Note: the PDK is modified. The flow below ran on ASAP7 with modified .lib files, in which the cells' delays, pin capacitances and power were randomly rescaled. The results are therefore not those of the original ASAP7. The other PDK files (.lef, .gds, wire RC) are unchanged.

<file path="src/rtl/insn_sequencer.sv">
// Instruction sequencer: fetches from ROM, executes and waits on data memory.
// It also tracks the pc and the compare flag used by conditional branches.
module insn_sequencer #(
  parameter int DATA_WIDTH = 8
) (
  input  logic                  clk,
  input  logic                  reset,
  input  logic                  start,
  input  logic                  romReady,
  input  logic                  memReady,
  input  logic                  halt,
  input  logic                  branch,
  input  logic                  jump,
  input  logic                  relative,
  input  logic                  regWrite,
  input  logic                  memoryRead,
  input  logic                  memoryWrite,
  input  logic                  compare,
  input  logic [DATA_WIDTH-1:0] destBranchJump,
  input  logic                  compareIn,
  output logic [DATA_WIDTH-1:0] pc,
  output logic                  romRequest,
  output logic                  insnLoad,
  output logic                  regWriteEn,
  output logic                  memReadEn,
  output logic                  memWriteEn,
  output logic                  busy,
  output logic                  halted
);

  typedef enum logic [2:0] {
    IDLE    = 3'd0,
    FETCH   = 3'd1,
    EXECUTE = 3'd2,
    MEMORY  = 3'd3,
    HALTED  = 3'd4
  } state_t;

  state_t                state_q, state_d;
  logic [DATA_WIDTH-1:0] pc_q, pc_d;
  logic                  cmp_flag_q, cmp_flag_d;

  logic [DATA_WIDTH-1:0] pc_inc;
  logic [DATA_WIDTH-1:0] pc_target;
  logic [DATA_WIDTH-1:0] pc_next;

  // Branch condition uses the flag as it stood before this instruction.
  always_comb begin
    pc_inc    = pc_q + DATA_WIDTH'(1);
    pc_target = relative ? (pc_q + destBranchJump) : destBranchJump;
    pc_next   = (jump || (branch && cmp_flag_q)) ? pc_target : pc_inc;
  end

  always_comb begin
    state_d    = state_q;
    pc_d       = pc_q;
    cmp_flag_d = cmp_flag_q;
    romRequest = 1'b0;
    insnLoad   = 1'b0;
    regWriteEn = 1'b0;
    memReadEn  = 1'b0;
    memWriteEn = 1'b0;
    busy       = 1'b0;
    halted     = 1'b0;

    if (reset) begin
      // Reset also masks any strobe that would otherwise fire this cycle.
      state_d    = IDLE;
      pc_d       = '0;
      cmp_flag_d = 1'b0;
    end else begin
      unique case (state_q)
        IDLE: begin
          if (start) state_d = FETCH;
        end
        FETCH: begin
          busy       = 1'b1;
          romRequest = 1'b1;
          if (romReady) begin
            insnLoad = 1'b1;
            state_d  = EXECUTE;
          end
        end
        EXECUTE: begin
          busy = 1'b1;
          if (halt) begin
            state_d = HALTED;
          end else if (memoryRead || memoryWrite) begin
            state_d = MEMORY;
          end else begin
            regWriteEn = regWrite;
            if (compare) cmp_flag_d = compareIn;
            pc_d    = pc_next;
            state_d = FETCH;
          end
        end
        MEMORY: begin
          busy       = 1'b1;
          memWriteEn = memoryWrite;
          memReadEn  = memoryRead && !memoryWrite;
          if (memReady) begin
            regWriteEn = regWrite;
            pc_d       = pc_inc;
            state_d    = FETCH;
          end
        end
        HALTED: begin
          halted = 1'b1;
        end
        default: begin
          state_d = IDLE;
        end
      endcase
    end
  end

  always_ff @(posedge clk) begin
    state_q    <= state_d;
    pc_q       <= pc_d;
    cmp_flag_q <= cmp_flag_d;
  end

  assign pc = pc_q;

endmodule

</file>
<file path="config.mk">
export PLATFORM = asap7
export DESIGN_NAME = insn_sequencer
export DESIGN_NICKNAME = d
export VERILOG_FILES = /design/src/rtl/insn_sequencer.sv
export SDC_FILE = /design/constraint.sdc
export NUM_CORES = 1
export LEC_CHECK = 0
export ABC_AREA = 1
export BC_NLDM_LIB_FILES = /design/modified/asap7sc7p5t_AO_RVT_FF_nldm_211120.lib /design/modified/asap7sc7p5t_INVBUF_RVT_FF_nldm_220122.lib /design/modified/asap7sc7p5t_OA_RVT_FF_nldm_211120.lib /design/modified/asap7sc7p5t_SIMPLE_RVT_FF_nldm_211120.lib /design/modified/asap7sc7p5t_SEQ_RVT_FF_nldm_220123.lib
export BUFFER_PORTS_ARGS = -buffer_cell BUFx4_ASAP7_75t_R
export CAP_MARGIN = 30
export CORE_UTILIZATION = 25
export CORNER = BC
export DETAILED_ROUTE_END_ITERATION = 10
export PLACE_DENSITY_LB_ADDON = 0.15
export SLEW_MARGIN = 20
export SYNTH_ARGS = -nofsm -noshare
export SYNTH_HDL_FRONTEND = slang
export SYNTH_SLANG_ARGS = --single-unit
</file>
<file path="constraint.sdc">
# times in ps, capacitances in fF
create_clock -name clk -period 415 [get_ports clk]
set_clock_uncertainty 20 [all_clocks]
set_input_delay 62.25 -clock clk [delete_from_list [all_inputs] [get_ports clk]]
set_output_delay 62.25 -clock clk [all_outputs]
set_load 1 [all_outputs]
</file>
<file path="asap7_excerpts/config.mk">
# Some lines of asap7/config.mk
# The design's config.mk overrides what is set with ?=.
export DONT_USE_CELLS          = *x1p*_ASAP7* *xp*_ASAP7*
export DONT_USE_CELLS          += SDF* ICG*
export PLACE_DENSITY ?= 0.60
export MIN_ROUTING_LAYER       ?= M2
export MIN_CLK_ROUTING_LAYER   ?= M4
export MAX_ROUTING_LAYER       ?= M7
</file>
<file path="asap7_excerpts/tech.lef">
# Some lines of asap7/lef/asap7_tech_1x_201209.lef
LAYER M2
  TYPE ROUTING ;
  DIRECTION HORIZONTAL ;
  WIDTH 0.018 ;
  PITCH 0.045 0.036 ;
END M2
LAYER M3
  TYPE ROUTING ;
  DIRECTION VERTICAL ;
  PITCH 0.036 ;
  WIDTH 0.018 ;
END M3
LAYER M4
  TYPE ROUTING ;
  DIRECTION HORIZONTAL ;
  PITCH 0.048 ;
  WIDTH 0.024 ;
END M4
LAYER M5
  TYPE ROUTING ;
  DIRECTION VERTICAL ;
  PITCH 0.048 ;
  WIDTH 0.024 ;
END M5
LAYER M6
  TYPE ROUTING ;
  DIRECTION HORIZONTAL ;
  PITCH 0.064 ;
  WIDTH 0.032 ;
END M6
LAYER M7
  TYPE ROUTING ;
  DIRECTION VERTICAL ;
  PITCH 0.064 ;
  WIDTH 0.032 ;
  TYPE ROUTING ;
  DIRECTION VERTICAL ;
END M7
# Some lines of asap7/lef/asap7sc7p5t_28_R_1x_220121a.lef
SITE asap7sc7p5t
  CLASS CORE ;
  SIZE 0.054 BY 0.270 ;
END asap7sc7p5t
</file>
<file path="asap7_excerpts/setRC.tcl">
# Some lines of asap7/setRC.tcl
# Resistance in kohm and capacitance in fF, per um of wire. Final timing uses extracted values instead.
set_layer_rc -layer M2 -resistance 4.62311E-02 -capacitance 1.84542E-01
set_layer_rc -layer M3 -resistance 3.63251E-02 -capacitance 1.53955E-01
set_layer_rc -layer M4 -resistance 2.03083E-02 -capacitance 1.89434E-01
set_layer_rc -layer M5 -resistance 1.93005E-02 -capacitance 1.71593E-01
set_layer_rc -layer M6 -resistance 1.18619E-02 -capacitance 1.76146E-01
set_layer_rc -layer M7 -resistance 1.25311E-02 -capacitance 1.47030E-01
set_wire_rc -signal -resistance 3.23151E-02 -capacitance 1.73323E-01
set_wire_rc -clock -resistance 5.13971E-02 -capacitance 1.44549E-01
</file>
<file path="asap7_excerpts/modified/cells.lib">
/* Modified .lib (not the original ASAP7 values) */
/* Excerpt of the modified library that the flow read. Cells: for some kinds of gate, the type with
   the most total area after synthesis of run 1. It also covers part of the worst setup path after
   layout of run 1. Delay tables are given for some arcs of that path, cut to the rows and columns
   near its slews and loads. The other tables are samples, cut to their first index points. Units
   and nominal conditions, the same in each file, are given once. Other cells, attributes and tables
   are omitted. */
/* /design/modified/asap7sc7p5t_AO_RVT_FF_nldm_211120.lib (modified) */
library (asap7sc7p5t_AO_RVT_FF_nldm_211120) {
  delay_model : table_lookup;
  capacitive_load_unit (1,ff);
  leakage_power_unit : "1pW";
  time_unit : "1ps";
  voltage_unit : "1V";
  nom_voltage : 0.77;
  lu_table_template (delay_template_7x7_x1) {
    variable_1 : input_net_transition;
    variable_2 : total_output_net_capacitance;
  }
  power_lut_template (power_template_7x7_x1) {
    variable_1 : input_transition_time;
    variable_2 : total_output_net_capacitance;
  }
  cell (AO21x1_ASAP7_75t_R) {
    area : 0.08748;
    leakage_power () {
      value : 51.6695;
    }
    pin (Y) {
      direction : output;
      function : "(A1 * A2) + (B)";
      timing () {
        related_pin : "A1";
        timing_sense : positive_unate;
        timing_type : combinational;
        cell_rise (delay_template_7x7_x1) {
          index_1 ("5, 10, 20");
          index_2 ("0.72, 1.44, 2.88");
          values ( \
            "12.9208, 15.3044, 19.5738", \
            "13.8408, 16.2283, 20.492", \
            "15.364, 17.7952, 22.1043" \
          );
        }
      }
      internal_power () {
        related_pin : "B";
        when : "(!A1 * !A2)";
        rise_power (power_template_7x7_x1) {
          index_1 ("5, 10, 20");
          index_2 ("0.72, 1.44, 2.88");
          values ( \
            "0.204283, 0.213894, 0.222228", \
            "0.194474, 0.202383, 0.211009", \
            "0.188731, 0.1959, 0.20501" \
          );
        }
      }
    }
    pin (A1) {
      direction : input;
      capacitance : 0.74401;
      rise_capacitance : 0.74401;
      fall_capacitance : 0.733916;
    }
    pin (A2) {
      direction : input;
      capacitance : 0.761008;
      rise_capacitance : 0.761008;
      fall_capacitance : 0.760801;
    }
    pin (B) {
      direction : input;
      capacitance : 0.761356;
      rise_capacitance : 0.752182;
      fall_capacitance : 0.761356;
    }
  }
}
/* /design/modified/asap7sc7p5t_INVBUF_RVT_FF_nldm_220122.lib (modified) */
library (asap7sc7p5t_INVBUF_RVT_FF_nldm_211120) {
  lu_table_template (delay_template_7x7_x1) {
    variable_1 : input_net_transition;
    variable_2 : total_output_net_capacitance;
  }
  cell (BUFx4_ASAP7_75t_R) {
    area : 0.10206;
    pin (Y) {
      direction : output;
      function : "A";
      timing () {
        related_pin : "A";
        timing_sense : positive_unate;
        timing_type : combinational;
        cell_rise (delay_template_7x7_x1) {
          index_1 ("10, 20");
          index_2 ("2.88, 5.76");
          values ( \
            "17.3487, 19.7794", \
            "20.1224, 22.4765" \
          );
        }
      }
    }
    pin (A) {
      direction : input;
      capacitance : 0.51795;
      rise_capacitance : 0.51795;
      fall_capacitance : 0.517525;
    }
  }
  cell (BUFx6f_ASAP7_75t_R) {
    area : 0.1458;
    leakage_power () {
      value : 185.26;
    }
    pin (Y) {
      direction : output;
      function : "A";
    }
    pin (A) {
      direction : input;
      capacitance : 1.18651;
      rise_capacitance : 1.18651;
      fall_capacitance : 1.18336;
    }
  }
  cell (INVx1_ASAP7_75t_R) {
    area : 0.04374;
    leakage_power () {
      value : 25.7668;
    }
    pin (Y) {
      direction : output;
      function : "!A";
      timing () {
        related_pin : "A";
        timing_sense : negative_unate;
        timing_type : combinational;
        cell_fall (delay_template_7x7_x1) {
          index_1 ("20, 40");
          index_2 ("1.44, 2.88, 5.76");
          values ( \
            "11.481, 16.2256, 24.0116", \
            "14.7089, 21.1246, 30.7924" \
          );
        }
      }
    }
    pin (A) {
      direction : input;
      capacitance : 0.622182;
      rise_capacitance : 0.622147;
      fall_capacitance : 0.622182;
    }
  }
}
/* /design/modified/asap7sc7p5t_OA_RVT_FF_nldm_211120.lib (modified) */
library (asap7sc7p5t_OA_RVT_FF_nldm_211120) {
  lu_table_template (delay_template_7x7_x1) {
    variable_1 : input_net_transition;
    variable_2 : total_output_net_capacitance;
  }
  cell (OAI21x1_ASAP7_75t_R) {
    area : 0.11664;
    leakage_power () {
      value : 59.5235;
    }
    pin (Y) {
      direction : output;
      function : "(!A1 * !A2) + (!B)";
      timing () {
        related_pin : "A1";
        timing_sense : negative_unate;
        timing_type : combinational;
        cell_rise (delay_template_7x7_x1) {
          index_1 ("5, 10");
          index_2 ("0.72, 1.44, 2.88");
          values ( \
            "7.47162, 9.34924, 12.9821", \
            "8.94693, 10.7951, 14.439" \
          );
        }
      }
    }
    pin (A1) {
      direction : input;
      capacitance : 1.20203;
      rise_capacitance : 1.20203;
      fall_capacitance : 1.18817;
    }
    pin (A2) {
      direction : input;
      capacitance : 1.04655;
      rise_capacitance : 1.04528;
      fall_capacitance : 1.04655;
    }
    pin (B) {
      direction : input;
      capacitance : 1.33752;
      rise_capacitance : 1.33692;
      fall_capacitance : 1.33752;
    }
  }
}
/* /design/modified/asap7sc7p5t_SIMPLE_RVT_FF_nldm_211120.lib (modified) */
library (asap7sc7p5t_SIMPLE_RVT_FF_nldm_250407) {
  lu_table_template (delay_template_7x7) {
    variable_1 : input_net_transition;
    variable_2 : total_output_net_capacitance;
  }
  power_lut_template (power_template_7x7) {
    variable_1 : input_transition_time;
    variable_2 : total_output_net_capacitance;
  }
  cell (AND2x2_ASAP7_75t_R) {
    area : 0.08748;
    cell_leakage_power : 53.0059;
    leakage_power () {
      value : 53.0059;
    }
    pin (Y) {
      direction : output;
      function : "(A * B)";
    }
    pin (A) {
      direction : input;
      capacitance : 0.667322;
      rise_capacitance : 0.667322;
      fall_capacitance : 0.653998;
    }
    pin (B) {
      direction : input;
      capacitance : 0.680873;
      rise_capacitance : 0.679844;
      fall_capacitance : 0.680873;
    }
  }
  cell (AND3x1_ASAP7_75t_R) {
    area : 0.08748;
    pin (Y) {
      direction : output;
      function : "(A * B * C)";
      timing () {
        related_pin : "A";
        timing_sense : positive_unate;
        timing_type : combinational;
        cell_rise (delay_template_7x7) {
          index_1 ("10, 20, 40, 80");
          index_2 ("0.72, 1.44");
          values ( \
            "21.2946, 24.4822", \
            "24.4113, 27.6156", \
            "28.6096, 31.8459", \
            "34.556, 37.8257" \
          );
        }
      }
    }
    pin (A) {
      direction : input;
      capacitance : 0.77092;
      rise_capacitance : 0.769858;
      fall_capacitance : 0.77092;
    }
    pin (B) {
      direction : input;
      capacitance : 0.722687;
      rise_capacitance : 0.722687;
      fall_capacitance : 0.709506;
    }
    pin (C) {
      direction : input;
      capacitance : 0.761592;
      rise_capacitance : 0.761592;
      fall_capacitance : 0.747504;
    }
  }
  cell (FAx1_ASAP7_75t_R) {
    area : 0.20412;
    cell_leakage_power : 111.981;
    leakage_power () {
      value : 111.981;
    }
    pin (CON) {
      direction : output;
      function : "(!A * !B) + (!A * !CI) + (!B * !CI)";
      timing () {
        related_pin : "A";
        timing_sense : negative_unate;
        timing_type : combinational;
        cell_rise (delay_template_7x7) {
          index_1 ("5, 10");
          index_2 ("0.72, 1.44, 2.88");
          values ( \
            "14.4675, 18.3608, 26.0618", \
            "15.8624, 19.7688, 27.4927" \
          );
        }
      }
    }
    pin (SN) {
      direction : output;
      function : "(A * B * !CI) + (A * !B * CI) + (!A * B * CI) + (!A * !B * !CI)";
    }
    pin (A) {
      direction : input;
      capacitance : 1.81852;
      rise_capacitance : 1.81852;
      fall_capacitance : 1.81685;
    }
    pin (B) {
      direction : input;
      capacitance : 1.99536;
      rise_capacitance : 1.99245;
      fall_capacitance : 1.99536;
    }
    pin (CI) {
      direction : input;
      capacitance : 1.46965;
      rise_capacitance : 1.46765;
      fall_capacitance : 1.46965;
    }
  }
  cell (NAND2x1_ASAP7_75t_R) {
    area : 0.08748;
    cell_leakage_power : 59.8787;
    leakage_power () {
      value : 59.8787;
    }
    pin (Y) {
      direction : output;
      function : "(!A) + (!B)";
      timing () {
        related_pin : "A";
        timing_sense : negative_unate;
        timing_type : combinational;
        cell_rise (delay_template_7x7) {
          index_1 ("5, 10");
          index_2 ("0.72, 1.44");
          values ( \
            "8.45288, 10.6353", \
            "10.2394, 12.4349" \
          );
        }
      }
    }
    pin (A) {
      direction : input;
      capacitance : 1.02503;
      rise_capacitance : 1.02503;
      fall_capacitance : 0.993044;
    }
    pin (B) {
      direction : input;
      capacitance : 1.02652;
      rise_capacitance : 1.02499;
      fall_capacitance : 1.02652;
    }
  }
  cell (NOR2x1_ASAP7_75t_R) {
    area : 0.08748;
    cell_leakage_power : 36.2396;
    leakage_power () {
      value : 36.2396;
    }
    pin (Y) {
      direction : output;
      function : "(!A * !B)";
      timing () {
        related_pin : "B";
        timing_sense : negative_unate;
        timing_type : combinational;
        cell_fall (delay_template_7x7) {
          index_1 ("10, 20");
          index_2 ("5.76, 11.52, 23.04");
          values ( \
            "13.5659, 22.9475, 41.6218", \
            "15.7579, 25.1732, 43.8872" \
          );
        }
      }
      internal_power () {
        related_pin : "B";
        rise_power (power_template_7x7) {
          index_1 ("5, 10");
          index_2 ("0.72, 1.44");
          values ( \
            "0.699332, 0.715494", \
            "0.681364, 0.694766" \
          );
        }
      }
    }
    pin (A) {
      direction : input;
      capacitance : 1.18749;
      rise_capacitance : 1.1475;
      fall_capacitance : 1.18749;
    }
    pin (B) {
      direction : input;
      capacitance : 1.20357;
      rise_capacitance : 1.20357;
      fall_capacitance : 1.20143;
    }
  }
  cell (OR2x2_ASAP7_75t_R) {
    area : 0.08748;
    cell_leakage_power : 71.5553;
    leakage_power () {
      value : 71.5553;
    }
    pin (Y) {
      direction : output;
      function : "(A) + (B)";
    }
    pin (A) {
      direction : input;
      capacitance : 0.499484;
      rise_capacitance : 0.488515;
      fall_capacitance : 0.499484;
    }
    pin (B) {
      direction : input;
      capacitance : 0.497677;
      rise_capacitance : 0.497677;
      fall_capacitance : 0.49718;
    }
  }
  cell (OR3x1_ASAP7_75t_R) {
    area : 0.08748;
    pin (Y) {
      direction : output;
      function : "(A) + (B) + (C)";
      timing () {
        related_pin : "B";
        timing_sense : positive_unate;
        timing_type : combinational;
        cell_fall (delay_template_7x7) {
          index_1 ("20, 40, 80");
          index_2 ("1.44, 2.88");
          values ( \
            "18.022, 21.0907", \
            "20.6117, 23.781", \
            "24.6355, 27.8723" \
          );
        }
      }
    }
    pin (A) {
      direction : input;
      capacitance : 0.568715;
      rise_capacitance : 0.568715;
      fall_capacitance : 0.567646;
    }
    pin (B) {
      direction : input;
      capacitance : 0.533473;
      rise_capacitance : 0.52327;
      fall_capacitance : 0.533473;
    }
    pin (C) {
      direction : input;
      capacitance : 0.562253;
      rise_capacitance : 0.550852;
      fall_capacitance : 0.562253;
    }
  }
  cell (XOR2x2_ASAP7_75t_R) {
    area : 0.16038;
    cell_leakage_power : 80.4372;
    leakage_power () {
      value : 80.4372;
    }
    pin (Y) {
      direction : output;
      function : "(A * !B) + (!A * B)";
      timing () {
        related_pin : "A";
        timing_sense : non_unate;
        timing_type : combinational;
        cell_rise (delay_template_7x7) {
          index_1 ("5, 10");
          index_2 ("1.44, 2.88, 5.76");
          values ( \
            "22.0626, 24.5318, 28.7351", \
            "23.4641, 25.9372, 30.1397" \
          );
        }
      }
    }
    pin (A) {
      direction : input;
      capacitance : 0.786703;
      rise_capacitance : 0.725788;
      fall_capacitance : 0.786703;
    }
    pin (B) {
      direction : input;
      capacitance : 0.854575;
      rise_capacitance : 0.854575;
      fall_capacitance : 0.849408;
    }
  }
}
/* /design/modified/asap7sc7p5t_SEQ_RVT_FF_nldm_220123.lib (modified) */
library (asap7sc7p5t_SEQ_RVT_FF_nldm_220123) {
  lu_table_template (delay_template_7x7) {
    variable_1 : input_net_transition;
    variable_2 : total_output_net_capacitance;
  }
  power_lut_template (passive_power_template_7x1) {
    variable_1 : input_transition_time;
  }
  cell (DFFHQNx1_ASAP7_75t_R) {
    area : 0.2916;
    leakage_power () {
      value : 99.4607;
    }
    pin (QN) {
      direction : output;
      function : "IQN";
      timing () {
        related_pin : "CLK";
        timing_sense : non_unate;
        timing_type : rising_edge;
        cell_rise (delay_template_7x7) {
          index_1 ("10, 20");
          index_2 ("2.88, 5.76");
          values ( \
            "46.7165, 56.4019", \
            "49.4709, 59.1361" \
          );
        }
      }
    }
    pin (CLK) {
      direction : input;
      capacitance : 0.475029;
      rise_capacitance : 0.470879;
      fall_capacitance : 0.475029;
      internal_power () {
        when : "(!D * !QN)";
        fall_power (passive_power_template_7x1) {
          index_1 ("5, 10");
          values ( \
            "1.1387, 1.12951" \
          );
        }
      }
    }
    pin (D) {
      direction : input;
      capacitance : 0.565429;
      rise_capacitance : 0.565429;
      fall_capacitance : 0.563523;
    }
    ff (IQN,IQNN) {
      clocked_on : "CLK";
      next_state : "!D";
    }
  }
}
</file>
(results with the modified .lib)
Cells and area after synthesis of run 1, for the excerpt's cell types
{"lib_cell": "NOR2x1", "n": 55, "total_area_um2": 4.811}
{"lib_cell": "DFFHQNx1", "n": 12, "total_area_um2": 3.499}
{"lib_cell": "AO21x1", "n": 15, "total_area_um2": 1.312}
{"lib_cell": "INVx1", "n": 28, "total_area_um2": 1.225}
{"lib_cell": "NAND2x1", "n": 14, "total_area_um2": 1.225}
{"lib_cell": "OAI21x1", "n": 10, "total_area_um2": 1.166}
{"lib_cell": "XOR2x2", "n": 7, "total_area_um2": 1.123}
{"lib_cell": "BUFx6f", "n": 3, "total_area_um2": 0.437}
{"lib_cell": "AND2x2", "n": 3, "total_area_um2": 0.262}
{"lib_cell": "AND3x1", "n": 3, "total_area_um2": 0.262}
{"lib_cell": "FAx1", "n": 1, "total_area_um2": 0.204}
{"lib_cell": "OR2x2", "n": 2, "total_area_um2": 0.175}
{"lib_cell": "OR3x1", "n": 2, "total_area_um2": 0.175}
{"lib_cell": "types not in the excerpt (19)", "n": 61, "total_area_um2": 7.013}
{"lib_cell": "all cells", "n": 216, "total_area_um2": 22.891}

Cell delays on the worst setup path of the routed design of run 1
Loads are pin plus wire capacitance. Wire resistance can move a delay away from a plain table lookup.
{"block": "layout_path_start", "path_kind": "register -> output", "launch_clk_at_ps": 27.0}
{"lib_cell": "DFFHQNx1", "arc": "CLK -> QN", "edges": "rise -> rise", "wire_delay_in_ps": 0.0, "in_slew_ps": 16.4, "fanout": 6, "load_cap_fF": 4.53, "cell_delay_ps": 53.8, "t_out_ps": 80.8}
{"lib_cell": "INVx1", "arc": "A -> Y", "edges": "rise -> fall", "wire_delay_in_ps": 0.3, "in_slew_ps": 38.7, "fanout": 2, "load_cap_fF": 2.21, "cell_delay_ps": 17.8, "t_out_ps": 99.0}
{"lib_cell": "OR3x1", "arc": "B -> Y", "edges": "fall -> fall", "wire_delay_in_ps": 0.1, "in_slew_ps": 22.8, "fanout": 2, "load_cap_fF": 2.23, "cell_delay_ps": 19.9, "t_out_ps": 118.9}
{"lib_cell": "NOR2x1", "arc": "B -> Y", "edges": "fall -> rise", "wire_delay_in_ps": 0.4, "in_slew_ps": 12.3, "fanout": 2, "load_cap_fF": 2.42, "cell_delay_ps": 8.8, "t_out_ps": 128.1}
{"lib_cell": "NOR2x1", "arc": "B -> Y", "edges": "rise -> fall", "wire_delay_in_ps": 0.1, "in_slew_ps": 13.0, "fanout": 11, "load_cap_fF": 11.97, "cell_delay_ps": 23.6, "t_out_ps": 151.9}
{"lib_cell": "INVx2", "arc": "A -> Y", "edges": "fall -> rise", "wire_delay_in_ps": 1.0, "in_slew_ps": 47.3, "fanout": 7, "load_cap_fF": 6.54, "cell_delay_ps": 26.7, "t_out_ps": 179.5}
{"lib_cell": "AND3x1", "arc": "A -> Y", "edges": "rise -> rise", "wire_delay_in_ps": 0.4, "in_slew_ps": 34.6, "fanout": 1, "load_cap_fF": 0.60, "cell_delay_ps": 26.9, "t_out_ps": 206.9}
{"lib_cell": "BUFx4", "arc": "A -> Y", "edges": "rise -> rise", "wire_delay_in_ps": 0.0, "in_slew_ps": 11.6, "fanout": 1, "load_cap_fF": 1.15, "cell_delay_ps": 16.3, "t_out_ps": 223.2}
{"block": "layout_path_end", "t_arrival_ps": 223.3, "required_time_ps": 332.8, "setup_slack_ps": 109.4}

(results with the modified .lib)
==> results.cfg, run 1 <==
[status]
status = completed

[synth]
synth-seq-area-share_pct = 15.3
ys_warn_count = 1
ys_types = 32
avgSynthCellArea_um2 = 0.106
synth_compound_area_share_pct = 22.0
synth.top_cell.area_share_pct = 21.0
syn_nets = 239
syn-cell-area_um2 = 22.9
synth_area_leader_cell = NOR2x1
synthSimpleGateAreaFrac_pct = 41.8
ys_ff_latch = 12
synth-xor-area-share_pct = 7.77
synth_comb_area_leader = simple AND/OR/NAND/NOR gates
postSynthCellCount = 216
synth_adder_area_share_pct = 0.892
synth_area_leaders = NOR2x1, DFFHQNx1, NOR3x1

[min_path]
holdPathEnd = pc[7]
hp-start = reset
hold_class = input port to flip-flop
whs_path_depth = 2

[cells_and_area]
nFillCells = 496
final_common_cell = NOR2x1
final_cells = 317
fin_nets = 271
syn2layout_area_growth_pct = 22.2
drive_above_1_share_pct = 34.4
most-common-layout-cells = NOR2x1, BUFx4, INVx1
utilization_pct = 31.2
diodes = 0
final_cell_area_um2 = 28.0

[clock_network]
clockRootBuffer = BUFx2
clkLatencyLatePin_ps = 27
clkSinkCount = 12
cts-resized-gates = 0
cts_setup_buffers = 0
hold_buffers = 0
clk_path_buf_depth = 2
cts_buffers = 3
cts_tree = done
cts_max_level = 1
clk_pin_slew_ps = 16

[power]
p_sw_share_pct = 36.7
p_leak_nw = 11.9
p_sw_mw = 0.117
combPwrFrac_pct = 56.6
pwr-share-seq_pct = 33.7
peakVddDrop_mv = 1.78
p_int_mw = 0.202
power.density_mw_per_mm2 = 11400
p_clk_share_pct = 9.7

[timing]
setup_violations = 0
drv_slew = 0
layout_setup_ws_ps = 109
hold_violations = 0
max_freq_ghz = 3.27
finalCritPeriodShare_pct = 73.6
min_period_ps = 306
worst_pin_slew_ps = 73.6
rsz0062_at_grt = false
max_slew_margin_pct = 77.0
finalSetupTns_ps = 0

[floorplan]
start_util_pct = 25.5
core_um2 = 89.8
die-height_um = 11.6
io_pins = 37
fp.dieW_um = 11.6
die-area_um2 = 134
row_count = 35

[worst_setup_path]
reg2regPathDepth = 7
worstSetupPathType = flip-flop to primary output
worstReg2RegEnd = pc[0]
arrival_ps = 223
worstPathMaxFanout = 11
startpoint_type = flip-flop
cp-end-kind = primary output
crit_required_ps = 333
reg2reg_from = state_q[0]
rrSetupSlack_ps = 198

[detailed_routing]
first_pass_iters = 2
drt_iter0_markers = 9
drc_errors = 0
vias = 1653
routed_wl_um = 462
wl_m2_um = 192
ant_nets = 0
wl_m3_um = 228
via_per_inst = 5.21
m4_length_um = 26
wire_per_inst_um = 1.46

[grt]
grt.overflow.total = 0
grt.total_usage_pct = 4.47
grt_pass1_wl_um = 770
grt_max_degree = 13
grt_pass1_vias = 1719

[placement]
numPortBuffers = 36
dp_hpwl_um = 403
gp_congestion = 0.516
place_inst = 313
dpl_worst_slack_ps = 123
post_dp_cell_area_um2 = 27.6

[run]
drv_cap = 0
[per-layer routing]
layer  global-route usage [%]  share of wire, %
M2                       9.70                42
M3                       9.12                49
M4                       1.55               5.6
M5                       1.32               3.2
M6                          0                 0
M7                          0                 0
[registers in the layout, summed over array words and instances (netlist names)]
signal / flops
state_q: 3
cmp_flag_q: 1
pc: 8
[worst max-delay path by stage]
stage | start | end | slack, ps | depth (start not counted)
2_1_floorplan | reset | memReadEn | 185 | 4
3_3_place_gp | halt | regWriteEn | 126 | 8
3_5_place_dp | halt | regWriteEn | 123 | 8
4_1_cts | state_q[0] | regWriteEn | 107 | 7
5_1_grt | state_q[0] | regWriteEn | 99 | 7
6_report | state_q[0] | regWriteEn | 109 | 7
[cell families (layout without fill, tap and decap cells)]
| group | after synthesis | count (layout) |
|---|---|---|
| fa+ha+maj | 1 | 1 |
| compound gates | 48 | 48 |
| flops | 12 | 12 |
| xor+xnor | 11 | 11 |
| simple gates | 97 | 97 |
| buf+inv | 47 | 78 |
[through the flow]
step           power (mW)  hold WS, ps
2_1_floorplan       0.266         33.2
3_3_place_gp        0.294         38.1
3_5_place_dp        0.293         36.6
4_1_cts             0.322         26.6
5_1_grt             0.331         26.8
6_report            0.319         27.7
[Yosys cell counts]
cell,instances
AND2x2,3
AND3x1,3
AND4x1,1
AND4x2,1
AO21x1,15
AO22x1,1
AOI21x1,8
BUFx2,2
BUFx3,3
BUFx4f,1
BUFx6f,3
DFFHQNx1,12
FAx1,1
INVx1,28
INVx2,8
INVx3,2
NAND2x1,14
NAND2x2,2
NAND3x1,1
NOR2x1,55
NOR2x2,3
NOR3x1,9
OA211x2,2
OA21x2,11
OAI21x1,10
OAI22x1,1
OR2x2,2
OR3x1,2
OR3x2,1
XNOR2x2,3
XOR2x1,1
XOR2x2,7
[critical path, stage by stage, from the launching register on]
cell,delay (ps)
DFFHQNx1,54
INVx1,18
OR3x1,20
NOR2x1,9
NOR2x1,24
INVx2,27
AND3x1,27
BUFx4,16
[cell type report]
class	instances	area, µm²	share of cell area (%)
clock buffers	4	0.335	1.20
inverters	38	1.84	6.57
multi-input cells	157	16.6	59.3
flip-flops and latches	12	3.50	12.5
well taps	70	2.04	7.30
repair buffers	36	3.67	13.1
[power groups by stage]
stage / clock (mW) / combinational (mW) / sequential [mW]
final: 0.0309 / 0.181 / 0.108
after global routing: 0.0329 / 0.190 / 0.109
after CTS: 0.0316 / 0.183 / 0.108
after detailed placement: 0 / 0.182 / 0.110
after global placement: 0 / 0.183 / 0.110
after floorplan: 0 / 0.163 / 0.103
Power figures use the tool's default switching activity.
==> run 2: changes to the inputs <==
clock period = 270 ps   (was 415 ps; I/O delays follow)
(results with the modified .lib)
==> run 2 against run 1 <==
Compared with the run above:
- non-clock buffer count rose by 3
- via count rose by 0.42%
- critical path depth is the same
- clock power up 16%
- combinational power grew 57%
- largest power group unchanged
- worst hold slack lost 21 ps
==> results.cfg, run 2 (synthesized netlist as in run 1, its figures left out) <==
[detailed_routing]
vias = 1660
ant_nets = 0
wire_per_inst_um = 1.50
via_per_inst = 5.20
drt_iter0_markers = 24
drc_errors = 0
first_pass_iters = 2
wl_m2_um = 203
wl_m3_um = 226
routed_wl_um = 480
m4_length_um = 34

[cells_and_area]
fin_nets = 274
drive_above_1_share_pct = 34.9
diodes = 0
syn2layout_area_growth_pct = 22.9
nFillCells = 470
final_common_cell = NOR2x1
largest_register_ffs = 8
most-common-layout-cells = NOR2x1, BUFx4, INVx1
regArea_um2 = 3.50
multi_input_area_um2 = 16.6

[clock_network]
cts_tree = done
cts_buffers = 3
cts_max_level = 1
clk_pin_slew_ps = 14
clkSinkCount = 12
cts-resized-gates = 0
clkLatencyLatePin_ps = 26
hold_buffers = 0
clk_path_buf_depth = 2
cts_setup_buffers = 0
clockRootBuffer = BUFx2

[grt]
grt_pass1_wl_um = 795
grt_max_degree = 11
grt.overflow.total = 0
grt.total_usage_pct = 4.63
grt_pass1_vias = 1723

[floorplan]
core_um2 = 89.8
die-area_um2 = 134
row_count = 35
die-height_um = 11.6
fp.dieW_um = 11.6
io_pins = 37
start_util_pct = 25.5

[timing]
hold_violations = 0
rsz0062_at_grt = false
max_freq_ghz = 3.99
min_period_ps = 251
setup_violations = 0
finalCritPeriodShare_pct = 92.8
max_slew_margin_pct = 84.1
worst_pin_slew_ps = 50.7
finalSetupTns_ps = 0
drv_slew = 0
hold_ws_ps = 6.82

[run]
drv_cap = 0

[power]
power.density_mw_per_mm2 = 17200
total_power_mw = 0.482
p_leak_nw = 12.1
peakVddDrop_mv = 2.84

[worst_setup_path]
startpoint_type = flip-flop
worstSetupPathType = flip-flop to primary output
arrival_ps = 190
worstPathMaxFanout = 7
cp-end-kind = primary output
crit_required_ps = 210

[placement]
gp_congestion = 0.515
dp_hpwl_um = 420
numPortBuffers = 36

[status]
status = completed

[min_path]
hold_class = input port to flip-flop
-- run 2: cell count changes in the layout (fill, tap and decap cells not counted), sizes merged --
| cell | previous run | this run |
|---|---|---|
| BUF | 40 | 42 |
-- run 2: routing by layer --
layer	part of all wire (%)	track usage [%]	vias up
M1	-	-	735
M2	42	10.1	848
M3	47	9.37	56
M4	7.1	1.69	21
M5	3.3	1.32	0
M6	0	0	0
M7	0	0	-
-- run 2: stage by stage --
| stage | instances | setup slack [ps] | instance area (µm²) | utilization (%) |
|---|---|---|---|---|
| 2_1_floorplan | 216 | 70.8 | 22.9 | - |
| 3_3_place_gp | 316 | 52.3 | 27.9 | 31.1 |
| 3_5_place_dp | 316 | 49.7 | 27.9 | 31.1 |
| 4_1_cts | 319 | 18.4 | 28.1 | 31.3 |
| 5_1_grt | 319 | 9.53 | 28.1 | 31.3 |
| 6_report | 319 | 19.4 | 28.1 | 31.3 |
-- run 2: layout make-up --
cell class              instances  area share (%)
clock buffers                   3           0.778
inverters                      38            6.53
multi-input cells             157            59.0
flip-flops and latches         12            12.4
well taps                      70            7.26
repair buffers                 39            14.0
-- run 2: final timing paths --
kind | from | endpoint | slack, ps | cells past startpoint
hold / removal | reset | pc[7] | 7 | 2
setup / recovery | state_q[0] | regWriteEn | 19 | 7
hold reg to reg | pc[7] | pc[7] | 38 | 3
setup reg to reg | pc[1] | pc[6] | 68 | 10
-- run 2: worst max-delay path, stage by stage (launching register included) --
cell      delay (ps)
DFFHQNx1          53
INVx1             17
OR3x1             19
NOR2x1             9
NOR2x1             8
INVx2             15
AND3x1            25
BUFx4             16
-- run 2: where the power goes --
group	total, mW	switching, mW	internal [mW]
logic	0.284	0.137	0.147
clock network	0.0359	0.0208	0.0151
registers	0.162	0.0204	0.142
total	0.482	0.178	0.304
==> run 3: changes to the inputs <==
clock period = 204 ps   (was 270 ps; I/O delays follow)
(results with the modified .lib)
==> run 3 against run 2 <==
Compared with the run above:
- the flow now finishes with violations (negative setup slack)
- worst hold slack worse by 2.4 ps
- sequential power is 26% higher
- global-route usage hardly changed
- sequential share of layout area is 0.88 points lower
- via count is 6.5% higher
- first-iteration DRC count is 75% lower
- combinational power is 57% higher
- setup slack worse by 26 ps
- register-to-register slack worse by 54 ps
- power is 48% higher
==> results.cfg, run 3 (synthesized netlist as in run 1, its figures left out) <==
[status]
status = finished with violations
violations = negative setup slack

[placement]
numPortBuffers = 36
place_inst = 331
gp_congestion = 0.524
dpl_worst_slack_ps = 5.68
dp_hpwl_um = 423

[cells_and_area]
syn2layout_area_growth_pct = 32.2
diodes = 0
drive_above_1_share_pct = 41.0
fin_nets = 295
final_common_cell = NOR2x1
most-common-layout-cells = NOR2x1, BUFx4, INVx1
largest_register_ffs = 8
final_cells = 341

[detailed_routing]
vias = 1768
ant_nets = 0
routed_wl_um = 486
m4_length_um = 34
routed.top_layer = M5
wire_per_inst_um = 1.43
wl_m3_um = 239
drc_errors = 0
via_per_inst = 5.18
wl_m2_um = 201
first_pass_iters = 3
drt_iter0_markers = 6

[clock_network]
clockRootBuffer = BUFx2
clkSinkCount = 12
cts_buffers = 3
clk_path_buf_depth = 2
cts_tree = done
clkLatencyLatePin_ps = 27
cts_max_level = 1
clk_pin_slew_ps = 17
hold_buffers = 0

[timing]
max_slew_margin_pct = 84.9
worst_pin_slew_ps = 48.4
hold_violations = 0
layout_setup_ws_ps = -6.64
max_freq_ghz = 4.75
finalCritPeriodShare_pct = 103
min_period_ps = 211
rsz0062_at_grt = true
setup_violations = 2
drv_slew = 0
finalSetupTns_ps = -10.0

[worst_setup_path]
cp_cell_sequence = INVx3 -> OR3x2 -> NOR2x1 -> NOR2x1 -> INVx2 -> AND3x1 -> BUFx4f
cp_common_cell = NOR2x1
cp-end-kind = primary output
worstPathMaxFanout = 4
startpoint_type = flip-flop
crit_required_ps = 153
worstSetupPathType = flip-flop to primary output
cp_slowest_cell = DFFHQNx1
max_stage_delay_ps = 47
arrival_ps = 160

[grt]
grt_pass1_vias = 1759
grt.overflow.total = 0
grt_pass1_wl_um = 808
grt_max_degree = 9
grt.total_usage_pct = 4.60

[floorplan]
fp.dieW_um = 11.6
io_pins = 37
die-height_um = 11.6
start_util_pct = 25.5
row_count = 35
core_um2 = 89.8
die-area_um2 = 134

[power]
p_leak_nw = 14.0
peakVddDrop_mv = 4.68
power.density_mw_per_mm2 = 23600
p_clk_share_pct = 8.9
total_power_mw = 0.713
pwr-share-seq_pct = 28.6
combPwrFrac_pct = 62.5
p_sw_share_pct = 35.4
p_int_mw = 0.461
p_sw_mw = 0.252

[run]
drv_cap = 0

[min_path]
hold_class = input port to flip-flop
## run 3: power by group through the flow
stage,clock (mW),combinational (mW),sequential [mW]
CTS,0.0656,0.442,0.204
finish,0.0638,0.446,0.204
floorplan,0,0.333,0.209
global route,0.0687,0.466,0.205
detailed placement,0,0.424,0.209
global placement,0,0.426,0.209
## run 3: cell type report
type                            instances  area [µm²]
Fill cell                             479        59.5
Multi-Input combinational cell        157        16.6
Timing Repair Buffer                   60        5.92
Sequential cell                        12        3.50
Tap cell                               70        2.04
Inverter                               38        1.88
Clock buffer                            4       0.335
## run 3: path summary, 6_finish.rpt
kind / start / end / slack [ps] / cells past startpoint
setup / recovery: state_q[2] / regWriteEn / -7 / 7
hold / removal: compareIn / cmp_flag_q / 4 / 2
setup reg to reg: state_q[2] / pc[4] / 14 / 8
hold reg to reg: pc[7] / pc[7] / 36 / 3
## run 3: what timing repair did
action,CTS,global route
setup buffers,4,2
pin swaps,2,4
hold endpoints to repair,0,0
setup endpoints to repair,4,5
gates resized for setup,3,2
## run 3: routing by layer
metal  vias up  track usage, %
M7           -               0
M6           0               0
M5           0           0.985
M4          17            1.69
M3          55            9.46
M2         918            10.2
M1         778               -
## run 3: metrics by stage
stage | hold WS, ps | utilization [%] | cell area, µm²
after floorplan | 18.4 | - | 22.9
after global placement | 35.5 | 32.7 | 29.3
after detailed placement | 35.3 | 32.7 | 29.3
after CTS | 3.68 | 33.5 | 30.1
after global routing | 2.55 | 33.7 | 30.3
final | 4.43 | 33.7 | 30.3
## run 3: worst max-delay path, delay by kind of cell (launching register included)
kind,cells,cell delay (ps)
buf+inv,3,29
flops,1,47
simple gates,4,57
